**config.mk**
```make
export PLATFORM = ihp-sg13g2
export DESIGN_NAME = turn_controller
export DESIGN_NICKNAME = d
export VERILOG_FILES = /design/src/rtl/turn_controller.sv
export SDC_FILE = /design/constraint.sdc
export NUM_CORES = 1
export LEC_CHECK = 0
export ABC_AREA = 1
export BUFFER_PORTS_ARGS = -buffer_cell sg13g2_buf_2
export CORE_MARGIN = 20
export CORE_UTILIZATION = 45
export CTS_CLUSTER_SIZE = 6
export DETAILED_ROUTE_END_ITERATION = 8
export PLACE_DENSITY = 0.68
export SKIP_CTS_REPAIR_TIMING = 1
export SYNTH_ARGS = -nofsm -noshare
export SYNTH_HDL_FRONTEND = slang
export SYNTH_SLANG_ARGS = --single-unit
```
**constraint.sdc**
```tcl
create_clock -name clk -period 1.4 [get_ports clk]
set_clock_uncertainty 0.1 [all_clocks]
set_input_delay 0.21 -clock clk [delete_from_list [all_inputs] [get_ports clk]]
set_output_delay 0.21 -clock clk [all_outputs]
set_load 0.01 [all_outputs]
```
**src/rtl/turn_controller.sv**
```systemverilog
// rtl/turn_controller.sv - Connect-four turn sequencing: move validation, turn timer, auto-placement, win/draw handling.
module turn_controller #(
    parameter int TURN_CYCLES = 500000000,
    parameter int MAX_MOVES   = 42
) (
    input  logic        clk,
    input  logic        rst,
    input  logic        start,
    input  logic        move_req,
    input  logic [2:0]  move_col,
    input  logic        col_full,
    input  logic        check_done,
    input  logic        check_win,
    output logic        insert_en,
    output logic [1:0]  player_id,
    output logic [2:0]  col_sel,
    output logic        check_start,
    output logic        move_reject,
    output logic        game_over,
    output logic [1:0]  winner,
    output logic [5:0]  move_count,
    output logic [28:0] time_left
);

    localparam logic [28:0] TL_INIT    = 29'(TURN_CYCLES - 1);
    localparam logic [5:0]  MOVE_LIMIT = 6'(MAX_MOVES);

    typedef enum logic [2:0] {
        IDLE, WAIT_MOVE, CHECK_COL, INSERT, CHECK_WAIT, SWITCH, AUTO_SCAN, OVER
    } state_t;

    state_t state, state_nxt;
    logic   scan_phase;
    logic   load_game, take_move, reject, timeout, scan_next, set_win, set_draw;

    assign insert_en = (state == INSERT);
    assign game_over = (state == OVER);

    always_ff @(posedge clk or negedge rst) begin
        if (!rst) state <= IDLE;
        else      state <= state_nxt;
    end

    always_comb begin
        state_nxt = state;
        load_game = 1'b0;
        take_move = 1'b0;
        reject    = 1'b0;
        timeout   = 1'b0;
        scan_next = 1'b0;
        set_win   = 1'b0;
        set_draw  = 1'b0;
        case (state)
            IDLE, OVER: begin
                if (start) begin
                    load_game = 1'b1;
                    state_nxt = WAIT_MOVE;
                end
            end
            WAIT_MOVE: begin
                // A request arriving on the last timer cycle still beats the timeout.
                if (move_req) begin
                    if (move_col <= 3'd6) begin
                        take_move = 1'b1;
                        state_nxt = CHECK_COL;
                    end else begin
                        reject = 1'b1;
                    end
                end else if (time_left == 29'd0) begin
                    timeout   = 1'b1;
                    state_nxt = AUTO_SCAN;
                end
            end
            CHECK_COL: begin
                if (col_full) begin
                    reject    = 1'b1;
                    state_nxt = WAIT_MOVE;
                end else begin
                    state_nxt = INSERT;
                end
            end
            INSERT: state_nxt = CHECK_WAIT;
            CHECK_WAIT: begin
                if (check_done) begin
                    if (check_win) begin
                        set_win   = 1'b1;
                        state_nxt = OVER;
                    end else if (move_count == MOVE_LIMIT) begin
                        set_draw  = 1'b1;
                        state_nxt = OVER;
                    end else begin
                        state_nxt = SWITCH;
                    end
                end
            end
            SWITCH: state_nxt = WAIT_MOVE;
            AUTO_SCAN: begin
                // Phase 0 presents col_sel to the board; phase 1 reads its col_full answer.
                if (scan_phase) begin
                    if (!col_full) begin
                        state_nxt = INSERT;
                    end else if (col_sel == 3'd6) begin
                        set_draw  = 1'b1;
                        state_nxt = OVER;
                    end else begin
                        scan_next = 1'b1;
                    end
                end
            end
            default: state_nxt = IDLE;
        endcase
    end

    always_ff @(posedge clk or negedge rst) begin
        if (!rst) begin
            player_id   <= 2'b01;
            col_sel     <= 3'd0;
            move_count  <= 6'd0;
            winner      <= 2'b00;
            time_left   <= TL_INIT;
            check_start <= 1'b0;
            move_reject <= 1'b0;
            scan_phase  <= 1'b0;
        end else begin
            check_start <= (state == INSERT);
            move_reject <= reject;
            if ((state == WAIT_MOVE || state == CHECK_COL) && time_left != 29'd0)
                time_left <= time_left - 29'd1;
            if (take_move)
                col_sel <= move_col;
            if (timeout) begin
                col_sel    <= 3'd0;
                scan_phase <= 1'b0;
            end else if (state == AUTO_SCAN) begin
                scan_phase <= ~scan_phase;
            end
            if (scan_next)
                col_sel <= col_sel + 3'd1;
            if (state == INSERT)
                move_count <= move_count + 6'd1;
            if (set_win)
                winner <= player_id;
            if (set_draw)
                winner <= 2'b00;
            if (state == SWITCH) begin
                player_id <= {player_id[0], player_id[1]};
                time_left <= TL_INIT;
            end
            if (load_game) begin
                player_id  <= 2'b01;
                col_sel    <= 3'd0;
                move_count <= 6'd0;
                winner     <= 2'b00;
                time_left  <= TL_INIT;
            end
        end
    end

endmodule

```
; After elaboration in Yosys (flattened, before gate mapping)
; Index checks and enable logic that the tools add are counted.
[classes]
add_sub_neg = 3
magnitude_cmp = 1
eq_ne = 15
n_mux = 54
bitwise_logic = 1
reduce_logical = 13
[op_table]
columns = operator, count
row1 = $mux 29, 3
row2 = $mux 3, 12
row3 = $logic_not 29->1, 1
row4 = $reduce_bool 29->1, 1
row5 = $sub 29x1->29 const B, 1
row6 = $mux 1, 26
row7 = $pmux 3 s7, 1
row8 = $mux 2, 8
row9 = $eq 3x3->1 const B, 5
row10 = $mux 6, 2
row11 = $ne 3x3->1 const B, 3
row12 = $add 6x1->6 const B, 1
row13 = $eq 3x2->1 const B, 2
row14 = $eq 6x6->1 const B, 1
row15 = $ne 2x2->1 const B, 3
row16 = $reduce_and 6->1, 1
row17 = $reduce_bool 2->1, 3
row18 = $reduce_bool 3->1, 2
row19 = $pmux 1 s2, 2
row20 = $reduce_bool 4->1, 1
row21 = $add 3x1->3 const B, 1
row22 = $eq 3x1->1 const B, 1
row23 = $le 3x3->1 const B, 1
row24 = $logic_not 3->1, 1
row25 = other kinds (4), 4
[totals]
register_bits = 48
output_inout_bits = 46
wordCells = 96

; Logic depth before layout (Yosys ltp)
; Gate-level depths: netlist of run 1.
[depth]
depth_word = 8
mapped_depth = 13
depth_no_buf = 12

; Worst setup path before layout of run 1
; OpenSTA, ideal clock, no wires.
[synth_timing]
path_type = register to register
start = reg time_left[0]
end = reg time_left[1]
arrival_ps = 1282
required_time_ps = 1179
slack_ps = -103
stages_incl_launch_ff = 12
path_cell_list = dfrbpq_1 -> nand3_1 -> nor3_2 -> nand4_1 -> nor3_2 -> nand2_2 -> nand2_2 -> nand2_2 -> buf_4 -> nand2b_1 -> nand2_1 -> nor2_1
[synth_via]
elab_chain_len = 4
elab_cells_between_ends = 7
cone_classes = add/sub (1) / mux (3) / reduce/logical (3)
[synth_lines]
columns = item, line_no
row1 = "start, declared", 22  ; output logic [28:0] time_left
row2 = "start signal, assigned", 128  ; time_left <= time_left - 29'd1;
row3 = $sub 29x1->29, 128
row4 = $mux 29, 127  ; if ((state == WAIT_MOVE || state == CHECK_COL) && time_left != 29'd0)
row5 = $mux 29, 145  ; if (state == SWITCH) begin
row6 = $mux 29, 149  ; if (load_game) begin
; Parallel ways exist; a longest one is shown, timed or not. The select of a mux whose other input is x is not followed.
; A chain may end at the register's enable or synchronous reset.

; Worst setup path after layout of run 1
[layout_timing]
start = reg time_left[0]
end = reg time_left[17]
; The elaborated chain is that of the path after synthesis.

==> results of run 1 <==
==> cell usage in the layout, fill, tap and decap left out, types with 17 or more instances in the layout <==
master           instances
sg13g2_nor2_1           35
sg13g2_buf_1            65
sg13g2_inv_1            51
sg13g2_nor3_1           17
sg13g2_buf_2            64
sg13g2_nand2_1          52
sg13g2_a21oi_1          18
sg13g2_nand3_1          29
sg13g2_o21ai_1          30
sg13g2_dfrbpq_1         44
==> registers in the layout (all words and copies together), names as in the netlist <==
signal       count
check_start      1
scan_phase       1
winner           2
time_left       29
player_id        2
state            3
move_reject      1
move_count       6
col_sel          3
==> final cells by class <==
type                            instances  area share (%)
Sequential cell                        48            38.9
Multi-Input combinational cell        231            33.7
Timing Repair Buffer                  132            19.4
Inverter                               56            5.17
Clock buffer                           15            2.87
==> power groups by stage <==
stage / Clock, W / Sequential (W) / Combinational (W)
after floorplan: 0 / 0.00249 / 0.000968
after global placement: 0 / 0.00247 / 0.00157
after detailed placement: 0 / 0.00247 / 0.00161
after CTS: 0.000605 / 0.00245 / 0.00161
after global routing: 0.000648 / 0.00249 / 0.00206
final: 0.000589 / 0.00246 / 0.00186
==> per-stage QoR <==
stage | total power [W] | TNS [ps] | cells | hold WS, ps | utilization [%]
CTS | 0.00467 | -1310 | 474 | 67.2 | 58.7
floorplan | 0.00346 | -1330 | 341 | 162 | -
global route | 0.00520 | -6770 | 482 | 65.5 | 60.7
detailed placement | 0.00408 | -898 | 459 | 190 | 56.9
global placement | 0.00404 | -369 | 459 | 174 | 56.9
finish | 0.00491 | -1940 | 482 | 70.9 | 60.7
==> layer usage <==
metal / GRT usage, % / vias up
Metal1: - / 1416
Metal2: 17.6 / 1121
Metal3: 10.4 / 51
Metal4: 0 / 0
Metal5: 0 / -
==> path summary, 6_finish.rpt <==
kind	start	to	slack, ps	cells past startpoint
max	time_left[0]	time_left[17]	-120	10
min	col_full	move_reject	70	3
max reg2reg	time_left[0]	time_left[17]	-120	10
min reg2reg	time_left[10]	time_left[10]	200	2
max in group asynchronous	rst	time_left[17]	700	3
min in group asynchronous	rst	move_count[4]	140	1
==> critical path, delay by kind of cell, from the launching register on <==
kind / cells / cell delay, ps
AO/OA/AOI/OAI: 1 / 100
buffers and inverters: 2 / 180
flip-flops: 1 / 190
AND/OR/NAND/NOR: 7 / 820
==> cells by family after synthesis <==
kind of cell	count (synthesis)	share of synthesized area [%]
AOI/OAI and AO/OA	53	10.4
xor gates and xnor gates	4	1.24
and+or+nand+nor	174	30.5
DFF	48	50.1
buffers and inverters	62	7.81
==> reports/results.txt, run 1 <==
For the sequential standard cell area, the log shows 2360 um^2. In this run the worst hold path is classified as primary input to register. Traced cell by cell, the critical path runs through nand3_1 -> nor3_2 -> nand4_1 -> nor3_2 -> nand2_2 -> nand2_2 -> nand2_2 -> buf_2 -> buf_8 -> o21ai_1. The total area inside the core boundary comes to 10000 um^2. In the routed design, unresolved DRC markers number 0. Setup violations remaining at the end of the flow were counted as 30. For the post-route cell area, the log shows 6070 um^2. After the last flow step, the layout net total stands at 488. For this run the aggregate overflow at the end of global routing stands at 0. The cell seen most often among critical-path stages is sg13g2_nand2_2.

Measured along the x axis, the die boundary spans 142 um. The placed instances occupy a cell area of 5700 um^2. In the synthesized netlist, the cells that appear most often are sg13g2_nand2_1, sg13g2_inv_1, sg13g2_dfrbpq_1. The HPWL reported at the end of detailed placement came out at 7950 um. For this run, the slowest stage of the critical path takes 200 ps.

The setup path with the least slack is of type register to register. The library cell used as clock root buffer is sg13g2_buf_4. Once detail routing completed, the nets flagged for antenna violations numbered 0. The transition time at the pin with the least slew margin came out at 187 ps. The tools report the number of antenna diodes as 0. The routed design could run at a clock period as short as 1520 ps. TritonCTS built the clock tree. The logs give 50.1% for the sequential element share of the synthesized area and 56 for the I/O pin count. The first TritonRoute pass finished after 4 iterations. The clock network is responsible for 12.0% of the overall power.

Clock latency on the worst-skew pair, taken at its later pin, is 230 ps. For the worst setup path, the data arrival time is 1510 ps. CTS built an H-tree with a depth of 3. The run gives 0 as the number of hold-slack violations in the final timing report. For the initial DRC count, the log shows 100.

The switching power is 0.00147 W, and the max-slew violation total from the final report is 0. No sink is reached through more buffers than the 2 on the longest clock path. After detailed routing, the average wire length per cell comes to 20.4 um. For this design the static power due to leakage is 268 nW. The tools report the pin count of the biggest net entering global routing as 9. The run gives 5480 um as the routed length on Metal2.

The run gives 22 as the count of distinct cell types in the synthesized netlist. Most frequently used flop master after synthesis: sg13g2_dfrbpq_1. Post-place setup slack: -100 ps. For the first-pass GRT wire length, the log shows 15400 um. The tools report the tap cell count as 0.

The run finished, with violations left. Number of CTS-inserted buffers: 9. The final route contains 2588 vias. The slowest library cell on the worst path is sg13g2_nand4_1. Max-cap violations in this run came to 0. The top cell type's share of synthesized area is 50.1%. Relative slew slack: 92.5%. Setup repair after global routing could not meet its margin everywhere. By instance count, the leading cell after synthesis is sg13g2_nand2_1. The filler cells instantiated in the layout total 588.

A synthesized cell averages 13.8 um^2. Highest fanout seen on the critical path: 8. In the final layout, the multi-input gates occupy 2040 um^2. The flop and latch count out of synthesis works out to 48. For this run, the total global-route usage over all layers was measured as 6.78%. The combinational cell fraction of total power came out at 37.9%.

The tools report the startpoint kind of the worst setup timing path as a register. From synthesis to final layout, the design area changed by 29.3%. The uppermost layer routed was Metal4. After detailed routing, the total wire length is 9830 um. The initialized floorplan defines 26 standard-cell rows. Net switching is 30.0% of the power. Power spread over the standard cell area amounts to 809 nW/um^2. The final setup slack of the worst path is -117 ps. Summed over all instances, the cell type with the most area after synthesis is sg13g2_dfrbpq_1. Share of the clock period used by the worst path: 108%. The global placer's final weighted congestion was 0.503.

The initial utilization of the core area, before any placement, comes to 46.9%. The tools report the number of antenna violations at the first check in global routing as 0. In this run, flip-flops and latches consume 50.1% of the power.

The worst supply voltage drop on vdd was 8.67 mV; the vertical die dimension was 142 um. The highest achievable clock rate was 0.659 GHz. The routed design uses 4160 um of Metal3 wire. The worst setup path is captured at a register. The number of warnings reported in the yosys synthesis log was 1. The run gives 2590 as the number of global-route vias before repair. The final reports fail on setup timing. The floorplan step defined a die boundary enclosing 20200 um^2. The count of input and output buffers was 55. Synthesis handed over a netlist of 341 instances. Clock-pin slew was measured on the worst setup and hold paths at 50 ps.

Summed instance area of the synthesized netlist: 4690 um^2. In the final layout, the share of cells above drive strength 1 is 23.4%. The tools report the number of nets in the synthesized netlist as 351.

The sink count of the clock tree came out at 48. By area the synthesized netlist is led by sg13g2_dfrbpq_1, sg13g2_nand2_1, sg13g2_inv_1. The internal power is 0.00343 W, and the critical path required time is 1400 ps.

The max-fanout violation count is 0, and the length of routed Metal4 wiring is 197 um. Dividing the detail-routed via count by the number of cells gives 5.37.
Power figures use the tool's default switching activity.
==> run 2: changes to the inputs <==
Settings changed: CORE_ASPECT_RATIO set to 0.5, REMOVE_ABC_BUFFERS set to 1.
==> reports/results.txt, run 2 (synthesis results as in run 1) <==
The flow ran to the end, but the final reports show violations. The final reports fail on setup timing. Relative to the synthesized area, the layout overhead comes to 31.3%.

The worst setup path is launched from a register. Width of the chip: 184 um (+30%). The first-pass GRT wire length is 16100 um (+4.3%), and the total DRC errors in the routed layout is 0 (unchanged). The cell sitting at the root of the clock tree is a sg13g2_buf_8.

The logs give 494 (+1.2%) for the final-stage net count and 4 (unchanged) for the first-pass iteration count of the detailed router. The vias per cell is 5.45 (+1.5%), and the number of antenna violations at the first check in global routing is 0 (unchanged). The minimum clock period after layout was 1530 ps (+17.7 ps). Type of the worst setup path: register to register. The run gives 0 (unchanged) as the tap cell count.

In this design, the critical path's most frequently occurring cell is sg13g2_nand2_2. The run gives 20700 um^2 (+2.5%) as the die area. The share of the clock period used by the worst path works out to 110% (+1.3 points).

For the pin count of the biggest net entering global routing, the log shows 9 (unchanged). The signal on the critical path passes through nand3_1 -> nor3_2 -> nand4_1 -> buf_2 -> nor3_2 -> nand2_2 -> nand2_2 -> nand2_2 -> buf_4 -> buf_8 -> buf_1 -> o21ai_1. The tools report the number of cell rows as 18 (-31%). The type of the most critical hold path is primary input to register.

Max-fanout violation count: 0 (unchanged). The initial DRC count is 122 (+22%), and the maximum cell stage delay along the critical path is 180 ps (-20 ps). The tools report the endpoint of the worst hold path as winner[1]. The setup TNS was -1940 ps (-0.310 ps). The sequential standard cell area came out at 2350 um^2 (-0.31%). For the relative slew slack, the log shows 90.5% (-2.1 points). The total congestion overflow is 0 (unchanged). The tools report the total via count after detailed routing as 2626 (+1.5%). The tools report the global placer's final weighted congestion as 0.501 (-0.30%). The worst supply voltage drop on vdd was 18.1 mV (+110%); the global-route total usage across every layer was 6.66% (-0.12 points). The number of instances on the worst hold path is 3 (unchanged).

The run gives 9 (unchanged) as the number of CTS-inserted buffers. Final hold slack: 131 ps (+60.1 ps). The critical path required time was 1340 ps (-60 ps); the area of the multi-input gates was 2070 um^2 (+1.1%). In this run the critical register-to-register path is captured at time_left[19]. The largest registers in the layout are time_left x29, move_count x6. The flip-flop count of the largest register after layout works out to 29 (unchanged). In this run the critical register-to-register path is launched from time_left[2].

The commonest non-fill, non-tap cell in the layout is sg13g2_buf_1. For the highest achievable clock rate, the log shows 0.652 GHz (-1.2%). The power per cell area came out at 849 nW/um^2 (+4.9%). The slowest stage of the critical path belongs to the cell sg13g2_dfrbpq_1.

The run gives 2672 (+3.2%) as the number of global-route vias before repair. The startpoint identified for the worst hold timing path is check_win. The highest fanout seen on the critical path is 5 (-3), and the length of routed Metal3 wiring is 4330 um (+4.0%).

Wire length per cell: 20.9 um (+2.6%). The count of input and output buffers came out at 55 (unchanged). The run gives 0 (unchanged) as the number of antenna diodes. The routed length on Metal2 is 5520 um (+0.79%), and the vertical die dimension is 112 um (-21%). The max-capacitance violation count came out at 0 (unchanged).

The library cells used most frequently in the layout, excluding fill and tap cells, are sg13g2_buf_1, sg13g2_buf_2, sg13g2_inv_1, sg13g2_nand2_1, sg13g2_dfrbpq_1. The final setup slack of the worst path was -135 ps (-17.7 ps); the number of cells traversed by the worst register-to-register path was 12 (+2). The tools report the max-slew violation total from the final report as 0 (unchanged). For the H-tree level count, the log shows 3 (unchanged). The I/O pin count was 56 (unchanged); the clock latency on the worst-skew pair was 170 ps (-60 ps).

Number of nets with antenna violations after detailed routing: 0 (unchanged). TritonCTS built the clock tree. The total routed wirelength is 10100 um (+2.6%), and the internal reg-to-reg setup slack is -130 ps (-20 ps). The tools report the filler cell count in the final layout as 558 (-5.1%). For the starting utilization of the core area, the log shows 47.9% (+0.97 points). Setup repair after global routing could not meet its margin everywhere. The area of the core was 9800 um^2 (-2.0%).

The most critical setup path has its startpoint at time_left[2]. The maximum buffer depth of the clock tree is 2 (unchanged), and the sink count of the clock tree is 48 (unchanged). The transition time at the pin with the least slew margin came out at 239 ps (+52.0 ps). The tools report the setup-violating endpoint count in the final report as 32 (+6.7%). The length of routed Metal4 wiring is 242 um (+23%), and the standby leakage power is 253 nW (-5.5%). The logs give 1470 ps (-40 ps) for the critical path arrival and 0 (unchanged) for the number of hold-slack violations in the final timing report.

The HPWL reported at the end of detailed placement is 8020 um (+0.87%). The clock input transition at the sequential cells of the worst setup and hold paths was 30 ps (-20 ps). Layout cell share with drive strength beyond 1: 23.0% (-0.41 points). The nature of the critical path endpoint was a register. Register ranked first by flip-flop count: time_left.
[run 2: cell types whose count changed in the layout (fill, tap and decap cells not counted), moves of 2 or more]
cell             delta
sg13g2_buf_4       -11
sg13g2_buf_8       +10
sg13g2_dfrbpq_1     +4
sg13g2_dfrbpq_2     -4
sg13g2_inv_1        +2
sg13g2_inv_2        -3
sg13g2_nand2_1      -2
sg13g2_nand2_2      +2
[run 2: power breakdown]
group,total [W],internal [W],switching (W)
combinational,0.00198,0.000906,0.00108
sequential,0.00245,0.00231,0.000141
clock,0.000793,0.000472,0.000321
[run 2: area by class of cell]
class                   count  share of cell area (%)
clock buffers               9                    3.44
inverters                  56                    5.09
multi-input cells         231                    33.5
flip-flops and latches     48                    38.1
repair buffers            138                    19.8
[run 2: worst max-delay path by stage]
stage / end / slack (ps) / cells past startpoint
after floorplan: time_left[1] / -340 / 10
final: time_left[19] / -130 / 12
after global routing: time_left[19] / -270 / 12
after CTS: time_left[15] / -140 / 12
after detailed placement: time_left[15] / -130 / 12
after global placement: time_left[5] / -40 / 12
[run 2: per-stage QoR]
step                      std cells  cell area, um^2  power (W)  utilization, %  worst slack [ps]
after floorplan                 335             4630    0.00330               -              -336
after CTS                       471             5910    0.00490            60.4              -141
after detailed placement        462             5700    0.00410            58.2              -126
after global placement          462             5700    0.00405            58.2             -41.3
final                           482             6170    0.00523            62.9              -135
after global routing            482             6170    0.00554            62.9              -271
[run 2: worst max-delay path: cells and delay by family (launching register included)]
family                 cells  cell delay [ps]
AOI/OAI and AO/OA          1               80
and+or+nand+nor            7              680
DFF                        1              180
buffers and inverters      4              350
[run 2: per-layer routing]
metal   share of wire [%]  vias to the layer above  track usage (%)
Metal1                  -                     1419                -
Metal2                 55                     1168             16.9
Metal3                 43                       39             10.5
Metal4                2.4                        0                0
Metal5                  0                        -                0
==> run 3: changes to the inputs <==
==> constraint.sdc (replaced) <==
create_clock -name clk -period 1.4 [get_ports clk]
set_clock_uncertainty 0.1 [all_clocks]
set_input_delay 0.14 -clock clk [delete_from_list [all_inputs] [get_ports clk]]
set_output_delay 0.14 -clock clk [all_outputs]
set_load 0.01 [all_outputs]
==> reports/results.txt, run 3 (synthesis results as in run 1) <==
Total via count after detailed routing: 2601 (-0.95%). For the internal reg-to-reg setup slack, the log shows -110 ps (+20 ps). Walking the worst path, the cells encountered are nand3_1 -> nor3_2 -> nand4_1 -> buf_2 -> nor3_2 -> nand2_2 -> nand2_2 -> nand2_2 -> buf_2 -> nand2_1 -> nand2_1 -> nor2_1.

In this run the critical register-to-register path is launched from time_left[2]. The tools report the first-pass iteration count of the detailed router as 4 (unchanged). The final hold slack is 60.8 ps (-70.3 ps). The width of the chip works out to 184 um (unchanged). The worst supply voltage drop on vdd is 13.7 mV (-24%), and the number of buffers and inverters on the critical path is 2 (-2). The run gives 256 nW (+0.92%) as the standby leakage power. Capture instance of the worst register-to-register path: time_left[22].

Count of input and output buffers: 55 (unchanged). Final-stage net count: 493 (-0.20%). The run gives -113 ps (+21.7 ps) as the final setup slack of the worst path.

The HPWL reported at the end of detailed placement is 7880 um (-1.8%). The cell seen most often among critical-path stages is sg13g2_nand2_2. The first-pass GRT wire length came out at 15600 um (-2.8%).

In this run the worst hold path is classified as primary input to register. The run gives 0.00526 W (+0.61%) as the post-route total power. Setup repair after global routing could not meet its margin everywhere. The power per cell area works out to 853 nW/um^2 (+0.52%).

The run gives 0 (unchanged) as the tap cell count. The relative slew slack came out at 90.7% (+0.21 points). The critical path arrival is 1460 ps (about the same), and the number of antenna diodes is 0 (unchanged). The tools report the number of cell rows as 18 (unchanged). The library cell used most frequently in the layout, excluding fill and tap cells, is sg13g2_buf_2. The starting utilization of the core area was 47.9% (unchanged); the H-tree level count was 3 (unchanged).

The number of global-route vias before repair was 2630 (-1.6%); the clock input transition at the sequential cells of the worst setup and hold paths was 30 ps (about the same). The number of instances on the worst hold path works out to 3 (unchanged). Register ranked first by flip-flop count: time_left. The critical path required time was 1350 ps (about the same).

The vertical die dimension came out at 112 um (unchanged). The tools report the pin count of the biggest net entering global routing as 9 (unchanged). The number of hold-slack violations in the final timing report is 0 (unchanged), and the number of cells traversed by the worst register-to-register path is 12 (unchanged). CTS placed an instance of sg13g2_buf_8 at the clock tree root.

The highest achievable clock rate is 0.661 GHz (+1.4%). The number of antenna violations at the first check in global routing was 0 (unchanged). The flip-flop count of the largest register after layout came out at 29 (unchanged).

The path with the worst hold slack has its endpoint at winner[1]. The tools report the max-fanout violation count as 0 (unchanged). Grouping stages by cell kind, the critical path spends the most delay in simple AND/OR/NAND/NOR gates. The tools report the area of the core as 9800 um^2 (unchanged). The die area is 20700 um^2 (unchanged).

The tools report the total routed wirelength as 9850 um (-2.3%). The highest fanout seen on the critical path is 5 (unchanged). The logs give 0 (unchanged) for the max-capacitance violation count and 0 (unchanged) for the number of nets with antenna violations after detailed routing.

The share of the clock period used by the worst path was 108% (-1.5 points). For the max-slew violation total from the final report, the log shows 0 (unchanged). The transition time at the pin with the least slew margin was 234 ps (-5.20 ps); the maximum cell stage delay along the critical path was 180 ps (about the same). Post-synthesis to final-layout area growth: 31.5% (about the same). STA classifies the critical path startpoint as a register. The tools report the maximum buffer depth of the clock tree as 2 (unchanged).

The tools report the total congestion overflow as 0 (unchanged). The launch instance of the worst min-delay path was check_win. The tools report the I/O pin count as 56 (unchanged). The initial DRC count came out at 109 (-11%). STA classifies the critical path endpoint as a register.

The critical path is of the register to register type. TritonCTS built the clock tree. The tools report the global-route total usage across every layer as 6.49% (-0.17 points).

The slowest stage of the critical path is the sg13g2_dfrbpq_1 cell. The wire length per cell is 20.5 um (-2.1%). The global placer's final weighted congestion is 0.506 (+0.86%). The run finished, with violations left. The largest registers in the layout are time_left x29, move_count x6.

The sink count of the clock tree was 48 (unchanged). In the layout the commonest cells are sg13g2_buf_2, sg13g2_buf_1, sg13g2_nand2_1, sg13g2_inv_1, sg13g2_dfrbpq_1. The layout cell share with drive strength beyond 1 was 22.5% (-0.58 points). The minimum clock period after layout came out at 1510 ps (-21.7 ps). Vias per cell: 5.41 (-0.75%).

The run gives 9 (unchanged) as the number of CTS-inserted buffers. The total DRC errors in the routed layout is 0 (unchanged). The checks that failed: setup timing. The setup-violating endpoint count in the final report is 35 (+9.4%).

The clock latency on the worst-skew pair is 170 ps (about the same).
[run 3: cell types whose count changed in the layout (fill, tap and decap cells not counted), moves of 3 or more]
cell	previous run	this run
sg13g2_nand2_2	11	7
sg13g2_nand2_1	50	54
sg13g2_buf_1	66	62
sg13g2_nor2_2	7	4
sg13g2_nor2_1	34	37
[run 3: worst min-delay path: cells and delay by family]
family,cells,cell delay [ps]
buffers and inverters,1,70
AND/OR/NAND/NOR,1,50
AO/OA/AOI/OAI,1,40
[run 3: how the worst max path moves through the flow]
stage | to | from | slack, ps | cells after the start
2_1_floorplan | time_left[1] | state[2] | -340 | 10
3_3_place_gp | time_left[6] | time_left[7] | -30 | 12
3_5_place_dp | time_left[14] | time_left[7] | -120 | 10
4_1_cts | time_left[14] | time_left[7] | -140 | 10
5_1_grt | time_left[22] | time_left[2] | -260 | 12
6_report | time_left[22] | time_left[2] | -110 | 12
[run 3: final cells by class]
| type | count | area [um^2] |
|---|---|---|
| Fill cell | 545 | 3630 |
| Sequential cell | 48 | 2350 |
| Multi-Input combinational cell | 231 | 2040 |
| Timing Repair Buffer | 137 | 1250 |
| Inverter | 56 | 314 |
| Clock buffer | 9 | 212 |
[run 3: metal layers]
layer	vias to the layer above	GRT usage, %	routed length (um)
Metal1	1417	-	-
Metal2	1153	16.2	5430
Metal3	31	10.5	4240
Metal4	0	0	175
Metal5	-	0	0
[run 3: stage by stage]
step                setup slack (ps)  utilization (%)  cells  setup TNS (ps)  instance area [um^2]
floorplan                       -336                -    335           -7700                  4630
global placement               -33.6             58.1    463            -379                  5700
detailed placement              -122             58.1    463           -2440                  5700
CTS                             -139             60.3    472           -2840                  5910
global route                    -255             63.0    481           -7190                  6170
finish                          -113             63.0    481           -2150                  6170
[run 3: power by group]
group | internal [W] | total (W) | switching, W
Sequential | 0.00232 | 0.00245 | 0.000132
Combinational | 0.000947 | 0.00202 | 0.00107
Clock | 0.000472 | 0.000796 | 0.000323
Total | 0.00374 | 0.00526 | 0.00153
